<file path="config.mk">
export PLATFORM = ihp-sg13g2
export DESIGN_NAME = gcm_ae_deadlock_detector
export DESIGN_NICKNAME = d
export VERILOG_FILES = /design/src/rtl/gcm_ae_deadlock_detector.sv
export SDC_FILE = /design/constraint.sdc
export NUM_CORES = 1
export LEC_CHECK = 0
export BUFFER_PORTS_ARGS = -buffer_cell sg13g2_buf_2
export CELL_PAD_IN_SITES_DETAIL_PLACEMENT = 2
export CELL_PAD_IN_SITES_GLOBAL_PLACEMENT = 2
export CORE_MARGIN = 24
export CORE_UTILIZATION = 24
export CTS_CLUSTER_DIAMETER = 100
export DETAILED_ROUTE_END_ITERATION = 10
export PLACE_DENSITY_LB_ADDON = 0.12
export SKIP_CTS_REPAIR_TIMING = 1
export SYNTH_ARGS = -nofsm -noshare
export SYNTH_HDL_FRONTEND = slang
export SYNTH_SLANG_ARGS = --single-unit
</file>
<file path="constraint.sdc">
create_clock -name clock -period 1.2 [get_ports clock]
set_clock_uncertainty 0.2 [all_clocks]
set_input_delay 0.06 -clock clock [delete_from_list [all_inputs] [get_ports clock]]
set_output_delay 0.06 -clock clock [all_outputs]
set_load 0.01 [all_outputs]
</file>
<file path="src/rtl/gcm_ae_deadlock_detector.sv">
// gcm_ae_deadlock_detector
//
// Watches the registered block flags of the GCM_AE_HW_1x1 deadlock monitors
// and declares a deadlock once at least one monitor has been blocked for
// THRESHOLD consecutive cycles with no dataflow progress. The blocking mask
// and its lowest set index are latched on the detection edge. They are then
// offered once to the debug/status path over a valid/ready handshake.
//
// Optional feature macro: GCM_AE_DEADLOCK_CYCLE_STAMP_EN
//   When defined, a free-running 32-bit cycle counter runs from reset.
//   rpt_stamp captures its value on the detection edge.
//   When undefined, rpt_stamp is tied to 0.
//
// Ports:
//   clock          sole clock, rising edge
//   reset          synchronous active-high reset
//   mon_block      per-monitor block flags (bit i = monitor i)
//   progress       high in any cycle with a completed stream handshake
//   clear          synchronous clear of a detected deadlock
//   deadlock       sticky deadlock flag
//   deadlock_mask  mon_block snapshot from the detection cycle
//   deadlock_idx   lowest set bit index of deadlock_mask
//   rpt_valid      report word valid
//   rpt_ready      report consumer ready
//   rpt_data       report word {deadlock_idx, deadlock_mask}
//   rpt_stamp      detection cycle stamp (0 when stamping is not built)
//
// state    | meaning
// ---------+------------------------------------------------------------
// IDLE     | not blocked, counter at 0
// SUSPECT  | blocked for cnt consecutive cycles, below THRESHOLD
// DEADLOCK | deadlock declared; mask/idx frozen until clear or reset

module gcm_ae_deadlock_detector #(
    parameter int N_MON     = 7,
    parameter int THRESHOLD = 16,
    parameter int IDX_W     = 3
) (
    input  logic                   clock,
    input  logic                   reset,
    input  logic [N_MON-1:0]       mon_block,
    input  logic                   progress,
    input  logic                   clear,
    output logic                   deadlock,
    output logic [N_MON-1:0]       deadlock_mask,
    output logic [IDX_W-1:0]       deadlock_idx,
    output logic                   rpt_valid,
    input  logic                   rpt_ready,
    output logic [IDX_W+N_MON-1:0] rpt_data,
    output logic [31:0]            rpt_stamp
);

    localparam int CW = $clog2(THRESHOLD + 1);

    typedef enum logic [1:0] {
        IDLE     = 2'd0,
        SUSPECT  = 2'd1,
        DEADLOCK = 2'd2
    } state_t;

    state_t        state;
    logic [CW-1:0] cnt;
    logic          blk;
    logic          detect;

    // A progress pulse overrides any block flags in the same cycle.
    assign blk    = (|mon_block) & ~progress;
    assign detect = (state == SUSPECT) && blk && (cnt == CW'(THRESHOLD - 1));

    function automatic logic [IDX_W-1:0] lowest_idx(input logic [N_MON-1:0] m);
        logic [IDX_W-1:0] r;
        r = '0;
        // Scan downward so the lowest set bit wins.
        for (int i = N_MON - 1; i >= 0; i--) begin
            if (m[i]) r = IDX_W'(i);
        end
        return r;
    endfunction

    always_ff @(posedge clock) begin
        if (reset || clear) begin
            // A clear overrides a detection that would happen in the same cycle.
            state         <= IDLE;
            cnt           <= '0;
            deadlock      <= 1'b0;
            deadlock_mask <= '0;
            deadlock_idx  <= '0;
            rpt_valid     <= 1'b0;
        end else begin
            case (state)
                IDLE: begin
                    if (blk) begin
                        state <= SUSPECT;
                        cnt   <= CW'(1);
                    end else begin
                        cnt <= '0;
                    end
                end
                SUSPECT: begin
                    if (!blk) begin
                        state <= IDLE;
                        cnt   <= '0;
                    end else if (detect) begin
                        state         <= DEADLOCK;
                        deadlock      <= 1'b1;
                        deadlock_mask <= mon_block;
                        deadlock_idx  <= lowest_idx(mon_block);
                        rpt_valid     <= 1'b1;
                    end else if (cnt != CW'(THRESHOLD)) begin
                        cnt <= cnt + CW'(1);
                    end
                end
                DEADLOCK: begin
                    // The report is offered once per event. The ready input
                    // has no effect once the report has been taken.
                    if (rpt_valid && rpt_ready) rpt_valid <= 1'b0;
                end
                default: begin
                    state <= IDLE;
                    cnt   <= '0;
                end
            endcase
        end
    end

    assign rpt_data = {deadlock_idx, deadlock_mask};

`ifdef GCM_AE_DEADLOCK_CYCLE_STAMP_EN
    logic [31:0] cycle_cnt;
    logic [31:0] stamp;

    // The cycle counter is reset only by reset, never by clear.
    always_ff @(posedge clock) begin
        if (reset) begin
            cycle_cnt <= '0;
            stamp     <= '0;
        end else begin
            cycle_cnt <= cycle_cnt + 32'd1;
            if (clear)       stamp <= '0;
            else if (detect) stamp <= cycle_cnt;
        end
    end

    assign rpt_stamp = stamp;
`else
    assign rpt_stamp = 32'd0;
`endif

endmodule
</file>
==> results of run 1 <==
==> final cells by class <==
type,instances,area share
tie cells,51,0.1242
inverters,7,0.01278
clock inverters,1,0.001826
multi-input cells,83,0.2690
repair buffers,72,0.2538
flip-flops and latches,19,0.3141
clock buffers,5,0.02435
==> cell usage after synthesis (3+ instances only) <==
cell      number  area share
a21oi_1        9       0.038
and2_1         6       0.025
buf_1         44        0.15
dfrbpq_1      19        0.43
inv_1          7       0.018
nand2_1       11       0.037
nand3_1        9       0.038
nand4_1        9       0.046
nor2_1         6       0.020
nor3_1         3       0.013
nor4_1         3       0.015
o21ai_1       10       0.042
or2_1          3       0.013
==> critical path, delay by kind of cell, from the launching register on <==
family                 cells  cell delay [ns]
buffers and inverters      1             0.11
flip-flops                 1             0.19
multiplexers               1             0.13
AND/OR/NAND/NOR            3             0.45
==> cells by family (layout without fill, tap and decap cells) <==
logic type | Yosys count | in the layout | share of synthesized area
flops | 19 | 19 | 0.4337
mux | 2 | 2 | 0.01691
compound gates | 23 | 23 | 0.1039
buf+inv | 55 | 85 | 0.1885
other cells | 2 | 51 | 0.006763
simple gates | 58 | 58 | 0.2502
==> metal layers <==
metal	up-vias	part of all wire	track usage
Metal1	619	-	-
Metal2	515	0.56	0.1056
Metal3	4	0.44	0.06318
Metal4	0	0.0046	0
Metal5	-	0	0
==> state kept, by name, indices dropped and copies added (netlist names) <==
signal / count
state: 2
cnt: 5
deadlock: 1
deadlock_idx: 3
rpt_valid: 1
deadlock_mask: 7
==> report_power, final <==
group	switching, W	internal (W)
registers	0.000000746	0.000858
logic	0.0000733	0.0000482
clock network	0.000154	0.000156
total	0.000228	0.00106
==> worst min path at each step <==
stage / slack, ns / end / cells after the start
2_1_floorplan: -0.06 / rpt_valid$_SDFFE_PP0P_ / 1
6_report: -0.01 / deadlock_mask[1]$_SDFFE_PP0P_ / 5
4_1_cts: -0.18 / rpt_valid$_SDFFE_PP0P_ / 2
3_3_place_gp: 0.02 / rpt_valid$_SDFFE_PP0P_ / 2
3_5_place_dp: 0.03 / rpt_valid$_SDFFE_PP0P_ / 2
5_1_grt: 0.02 / deadlock_mask[1]$_SDFFE_PP0P_ / 5
==> through the flow <==
stage	worst slack (ns)	hold slack, ns	power, W	setup TNS (ns)
6_report	0.01302	-0.01156	0.001290	0
5_1_grt	-0.06008	0.02220	0.001346	-0.3083
4_1_cts	-0.04800	-0.1781	0.001271	-0.1588
3_5_place_dp	-0.02854	0.02911	0.0009549	-0.06874
3_3_place_gp	0.02448	0.01816	0.0009538	0
2_1_floorplan	0.06454	-0.05754	0.0009405	0
==> reports/results.ini, run 1 <==
[status]
outcome=finished with violations
violations=negative hold slack

[finish]
stdcell_count=238
final_common_cell=buf_2
post-route-util=0.3475
final_cell_mix=buf_2 (34), tielo (32), buf_1 (23), tiehi (19), dfrbpq_1 (16)
final_nets=251
regArea_um2=936.2
diodes=0
area_delta_synth_final_pct=38.88
multiInputGateArea_um2=802.0
stdcell_area_um2=2981
drive_gt1_frac=0.2227
nFillCells=612

[route]
wl_per_cell_um=26.64
totalWireLength_um=6340
dr_wl_metal4_um=29
drt-metal2-wl_um=3543
drtIter0Drc=63
drc=0
route.metal3.wl_um=2766
num_vias=1138
drt-pass1-iter-count=4
final_antenna_net_count=0
viasPerCell=4.782

[grt]
grt_antenna_before_repair=0
grt_usage=0.04094
grt_first_pass_wirelength_um=8992
grt_overflow=0
grt_pass1_vias=1195
grt_start_max_net_pins=9

[floorplan]
die-height_um=142.6
num_rows=24
core-area_um2=8578
dieArea_um2=20330
die_w_um=142.6
initial_core_util=0.2502
tap_cells=0
ios=66

[sta]
hold_viol=1
fin_hold_ws_ns=-0.01156
drv_slew=0
finalCriticalPeriod_ns=1.187
max_freq_mhz=842.5
drv_fanout=0
setup_viol=0
final.period_utilization=0.9892
rsz0062_at_grt=true
slew_headroom=0.9050
worstMarginPinSlew_ns=0.2381

[cts]
htreeDepth=2
cts_sinks=19
path_clk_slew_ns=0.04
clockBufferDepth=2
clkLatencyLatePin_ns=0.19
cts_tree=done
cts_root_buffer=buf_4
cts_buffers=5

[synth]
yosys_warnings=1
yosys_most_used_dff=dfrbpq_1
synthesis.instances=159
post_synth.cell_area_avg_um2=13.50
seq_area_frac_synth=0.4337
ys_seq_elements=19
ys_types=27
synth_area_um2=2146

[pwr]
max-vdd-ir-drop_v=0.002865
p_per_area_nw_per_um2=432.8
power.leakage_nw=355.6

[setup_path]
path_max_fanout=5
cpMaxStageDelayCell=dfrbpq_2
crit_type=reg -> reg
worst_setup_path_end_kind=register
timing.rr.end=deadlock_idx[1]$_SDFFE_PP0P_
reg2reg_depth=5
cp_data_required_time_ns=1.08
r2r_start=cnt[4]$_SDFFE_PP0P_
startpoint_type=register
crit_end=deadlock_idx[1]$_SDFFE_PP0P_
ff2ff_setup_slack_ns=0.01
cp_cell_sequence=nand3b_1 -> nor2_2 -> nand2_2 -> buf_8 -> mux2_1
crit_start=cnt[4]$_SDFFE_PP0P_
max_stage_delay_ns=0.19
cp_data_arrival_time_ns=1.07

[placed_design]
dp_cells=209
io_buffers=33
dpl_cell_area_um2=2567
gp_congestion=0.5220
hpwlAfterDp_um=5104

[flow_run]
drv_cap=0

[worst_hold_path]
hold_path_class=in -> reg
min_from=clear

Note: power is estimated with default switching activity, not from simulation.
==> inputs of run 2 (changes only) <==
- BUFFER_PORTS_ARGS: -buffer_cell sg13g2_buf_2 -> -buffer_cell sg13g2_buf_4
- CAP_MARGIN: not set -> 20
==> reports/results.ini, run 2 (synthesis results as in run 1) <==
[pwr]
power.leakage_nw=348.6  ; -2.0%
seqPwrFrac=0.664  ; -0.002
p_per_area_nw_per_um2=416.4  ; -3.8%
total_power_w=0.001296  ; +0.44%
power_frac_clock=0.240  ; about the same
max-vdd-ir-drop_v=0.005309  ; +85%
switchingPower_w=0.0002305  ; +1.3%
p_sw_frac=0.1779  ; +0.001521
internal_power_w=0.001065  ; +0.25%
comb_power_share=0.097  ; +0.003

[route]
totalWireLength_um=6747  ; +6.4%
viasPerCell=4.945  ; +3.4%
final_antenna_net_count=0  ; unchanged
drt-pass1-iter-count=4  ; unchanged
drtIter0Drc=58  ; -7.9%
wl_per_cell_um=28.59  ; +7.3%
num_vias=1167  ; +2.5%
drc=0  ; unchanged

[sta]
fin_hold_ws_ns=0.01703  ; +0.02858 ns
final.period_utilization=1.036  ; +0.04717
hold_viol=0  ; -1
setup_slack_ns=-0.04358  ; -0.05660 ns
tns_ns=-0.06142  ; -0.06142 ns
drv_slew=0  ; unchanged
finalCriticalPeriod_ns=1.244  ; +0.05660 ns
max_freq_mhz=804.1  ; -4.6%
slew_headroom=0.8893  ; -0.01575
setup_viol=2  ; +2
worstMarginPinSlew_ns=0.2776  ; +0.03950 ns
drv_fanout=0  ; unchanged
rsz0062_at_grt=true

[grt]
grt_pass1_vias=1160  ; -2.9%
grt_first_pass_wirelength_um=8755  ; -2.6%
grt_antenna_before_repair=0  ; unchanged
grt_usage=0.04034  ; -0.0006028
grt_start_max_net_pins=9  ; unchanged
grt_overflow=0  ; unchanged

[setup_path]
path_max_fanout=4  ; -1
ff2ff_setup_slack_ns=-0.04  ; -0.06 ns
crit_type=reg -> reg
worst_setup_path_end_kind=register
crit_top_cell=buf_1
cp_num_cells=7  ; +2
cp.buffers_inverters=3  ; +2
cpMaxStageDelayCell=dfrbpq_2
cp_data_required_time_ns=1.06  ; -0.02 ns
crit_start=cnt[2]$_SDFFE_PP0P_
cp_data_arrival_time_ns=1.10  ; +0.03 ns
reg2reg_depth=7  ; +2
cp_cell_sequence=nand3b_1 -> nor2_2 -> buf_2 -> buf_1 -> buf_1 -> nand4_1 -> o21ai_1
critPathTopFamily=simple AND/OR/NAND/NOR gates
r2r_start=cnt[2]$_SDFFE_PP0P_
startpoint_type=register
timing.rr.end=deadlock_mask[1]$_SDFFE_PP0P_
crit_end=deadlock_mask[1]$_SDFFE_PP0P_
max_stage_delay_ns=0.19  ; about the same

[floorplan]
core-area_um2=8578  ; unchanged
num_rows=24  ; unchanged
die-height_um=142.6  ; unchanged
initial_core_util=0.2502  ; unchanged
die_w_um=142.6  ; unchanged
tap_cells=0  ; unchanged
ios=66  ; unchanged
dieArea_um2=20330  ; unchanged

[finish]
final_nets=249  ; -0.80%
drive_gt1_frac=0.2331  ; +0.01036
top_regs=deadlock_mask (7), cnt (5), deadlock_idx (3)
final_cell_mix=buf_4 (39), tielo (32), buf_1 (23), tiehi (19), dfrbpq_1 (14)
largest_reg_flops=7  ; unchanged
regArea_um2=939.9  ; +0.39%
multiInputGateArea_um2=812.9  ; +1.4%
stdcell_count=236  ; -0.84%
area_delta_synth_final_pct=44.97
stdcell_area_um2=3112  ; +4.4%
final_common_cell=buf_4
nFillCells=621  ; +1.5%
diodes=0  ; unchanged
regMostFlops=deadlock_mask

[cts]
clkLatencyLatePin_ns=0.19  ; about the same
cts_tree=done
htreeDepth=2  ; unchanged
cts_root_buffer=buf_4
path_clk_slew_ns=0.04  ; about the same
clockBufferDepth=2  ; unchanged
cts_sinks=19  ; unchanged
cts_buffers=5  ; unchanged

[placed_design]
gp_congestion=0.5212  ; -0.15%
dpl_cell_area_um2=2718  ; +5.9%
dp_cells=207  ; -0.96%
hpwlAfterDp_um=5279  ; +3.4%
io_buffers=33  ; unchanged

[status]
violations=negative setup slack
outcome=finished with violations

[worst_hold_path]
hold_path_class=in -> reg

[flow_run]
drv_cap=0  ; unchanged

run 2: cell type report:
cell class                      count  area share
Clock inverter                      1    0.001749
Clock buffer                        5     0.02332
Tie cell                           51      0.1190
Inverter                            7     0.01224
Timing Repair Buffer               70      0.2805
Sequential cell                    19      0.3020
Multi-Input combinational cell     83      0.2612
run 2: how the worst min path moves through the flow:
stage | start | endpoint | slack [ns] | cells after the start
after detailed placement | rpt_ready | rpt_valid$_SDFFE_PP0P_ | 0.03 | 2
after floorplan | rpt_ready | rpt_valid$_SDFFE_PP0P_ | -0.06 | 1
after global routing | mon_block[6] | deadlock_idx[1]$_SDFFE_PP0P_ | 0.007 | 4
after CTS | rpt_ready | rpt_valid$_SDFFE_PP0P_ | -0.17 | 2
after global placement | rpt_ready | rpt_valid$_SDFFE_PP0P_ | 0.03 | 2
final | mon_block[6] | deadlock_idx[1]$_SDFFE_PP0P_ | 0.02 | 4
run 2: worst reg2reg max path: cells and delay by family, from the launching register on:
kind                   cells  stage delay (ns)
buffers and inverters      3             0.28
AOI/OAI and AO/OA          1             0.06
DFF                        1             0.19
and+or+nand+nor            3             0.38
run 2: routing by layer:
| layer | global-route usage | wire, um |
|---|---|---|
| Metal3 | 0.06583 | 2936 |
| Metal4 | 0 | 118 |
| Metal5 | 0 | 0 |
| Metal2 | 0.09935 | 3692 |
run 2: power by group through the flow:
stage / Clock [W] / Sequential, W / Combinational (W)
global placement: 0 / 0.000869 / 0.0000877
finish: 0.000311 / 0.000860 / 0.000125
floorplan: 0 / 0.000870 / 0.0000702
detailed placement: 0 / 0.000870 / 0.0000896
global route: 0.000357 / 0.000858 / 0.000140
CTS: 0.000324 / 0.000858 / 0.0000900
run 2: metrics by stage:
stage	setup WS, ns	utilization
2_1_floorplan	0.06454	-
3_3_place_gp	0.02982	0.3168
3_5_place_dp	-0.06186	0.3168
4_1_cts	-0.09163	0.3259
5_1_grt	-0.1164	0.3627
6_report	-0.04358	0.3627
==> inputs of run 3 (changes only) <==
- HOLD_SLACK_MARGIN: not set -> 0.08
==> reports/results.ini, run 3 (synthesis results as in run 1) <==
[floorplan]
ios=66  ; unchanged
core-area_um2=8578  ; unchanged
die_w_um=142.6  ; unchanged
initial_core_util=0.2502  ; unchanged
num_rows=24  ; unchanged
dieArea_um2=20330  ; unchanged
die-height_um=142.6  ; unchanged
tap_cells=0  ; unchanged

[sta]
tns_ns=-0.03479  ; +0.02663 ns
rsz0062_at_grt=true
finalCriticalPeriod_ns=1.235  ; -0.008797 ns
final.period_utilization=1.029  ; -0.007331
slew_headroom=0.8939  ; +0.004652
hold_viol=0  ; unchanged
fin_hold_ws_ns=0.06384  ; +0.04682 ns
drv_fanout=0  ; unchanged
setup_viol=1  ; -1
max_freq_mhz=809.9  ; +0.71%
worstMarginPinSlew_ns=0.2660  ; -0.01166 ns
setup_slack_ns=-0.03479  ; +0.008797 ns
drv_slew=0  ; unchanged

[route]
totalWireLength_um=6802  ; +0.82%
drt-pass1-iter-count=4  ; unchanged
drc=0  ; unchanged
final_antenna_net_count=0  ; unchanged
num_vias=1157  ; -0.86%
viasPerCell=4.861  ; -1.7%
wl_per_cell_um=28.58  ; about the same
drtIter0Drc=50  ; -14%

[flow_run]
drv_cap=0  ; unchanged

[pwr]
p_per_area_nw_per_um2=412.4  ; -0.97%
total_power_w=0.001297  ; about the same
power.leakage_nw=347.1  ; -0.45%
max-vdd-ir-drop_v=0.006543  ; +23%

[finish]
stdcell_area_um2=3144  ; +1.0%
final_common_cell=buf_4
drive_gt1_frac=0.2311  ; -0.001958
area_delta_synth_final_pct=46.49
largest_reg_flops=7  ; unchanged
final_nets=251  ; +0.80%
diodes=0  ; unchanged
top_regs=deadlock_mask (7), cnt (5), deadlock_idx (3)
final_cell_mix=buf_4 (39), tielo (32), buf_1 (23), tiehi (19), dfrbpq_1 (14)
regMostFlops=deadlock_mask

[placed_design]
io_buffers=33  ; unchanged
hpwlAfterDp_um=5279  ; unchanged
dpl_cell_area_um2=2718  ; unchanged
gp_congestion=0.5212  ; unchanged

[status]
outcome=finished with violations
violations=negative setup slack

[setup_path]
cp_data_arrival_time_ns=1.09  ; about the same
cp_data_required_time_ns=1.06  ; about the same
crit_type=reg -> reg
worst_setup_path_end_kind=register
path_max_fanout=4  ; unchanged
startpoint_type=register

[grt]
grt_antenna_before_repair=0  ; unchanged
grt_pass1_vias=1160  ; unchanged
grt_first_pass_wirelength_um=8755  ; unchanged
grt_start_max_net_pins=9  ; unchanged
grt_usage=0.04034  ; unchanged
grt_overflow=0  ; unchanged

[cts]
cts_buffers=5  ; unchanged
cts_tree=done
cts_root_buffer=buf_4
cts_sinks=19  ; unchanged
clkLatencyLatePin_ns=0.19  ; about the same
htreeDepth=2  ; unchanged
clockBufferDepth=2  ; unchanged
path_clk_slew_ns=0.04  ; about the same

[worst_hold_path]
hold_path_class=in -> reg

-- run 3: path summary, 6_finish.rpt --
path	start	endpoint	slack [ns]	depth (start not counted)
max reg2reg	cnt[2]$_SDFFE_PP0P_	deadlock_mask[1]$_SDFFE_PP0P_	-0.03	7
min reg2reg	deadlock$_SDFFE_PP0P_	deadlock$_SDFFE_PP0P_	0.10	2
max	cnt[2]$_SDFFE_PP0P_	deadlock_mask[1]$_SDFFE_PP0P_	-0.03	7
min	clear	deadlock_mask[0]$_SDFFE_PP0P_	0.06	5
-- run 3: through the flow --
step,instances,setup slack [ns],utilization
finish,238,-0.03479,0.3665
global route,238,-0.1348,0.3665
floorplan,208,0.06454,-
detailed placement,207,-0.06186,0.3168
CTS,213,-0.09163,0.3259
global placement,207,0.02982,0.3168
-- run 3: routing by layer --
| metal | share of wire | up-vias | routed length [um] | global-route usage |
|---|---|---|---|---|
| Metal3 | 0.43 | 8 | 2905 | 0.06583 |
| Metal5 | 0 | - | 0 | 0 |
| Metal1 | - | 619 | - | - |
| Metal2 | 0.57 | 530 | 3856 | 0.09935 |
| Metal4 | 0.0059 | 0 | 40 | 0 |
-- run 3: area by class of cell --
type | instances | area [um2]
Tie cell | 51 | 370.1
Inverter | 7 | 38.10
Clock buffer | 5 | 72.58
Multi-Input combinational cell | 83 | 812.9
Clock inverter | 1 | 5.443
Sequential cell | 19 | 939.9
Fill cell | 619 | 5434
Timing Repair Buffer | 72 | 905.4
-- run 3: power by group --
group / internal [W] / switching [W] / total (W)
clock network: 0.000156 / 0.000152 / 0.000308
logic: 0.0000537 / 0.0000747 / 0.000129
registers: 0.000859 / 0.00000103 / 0.000860
-- run 3: critical path: stages, from the launching register on --
cell,delay [ns]
dfrbpq_2,0.19
nand3b_1,0.14
nor2_2,0.14
buf_2,0.12
buf_1,0.08
buf_1,0.08
nand4_1,0.09
o21ai_1,0.06
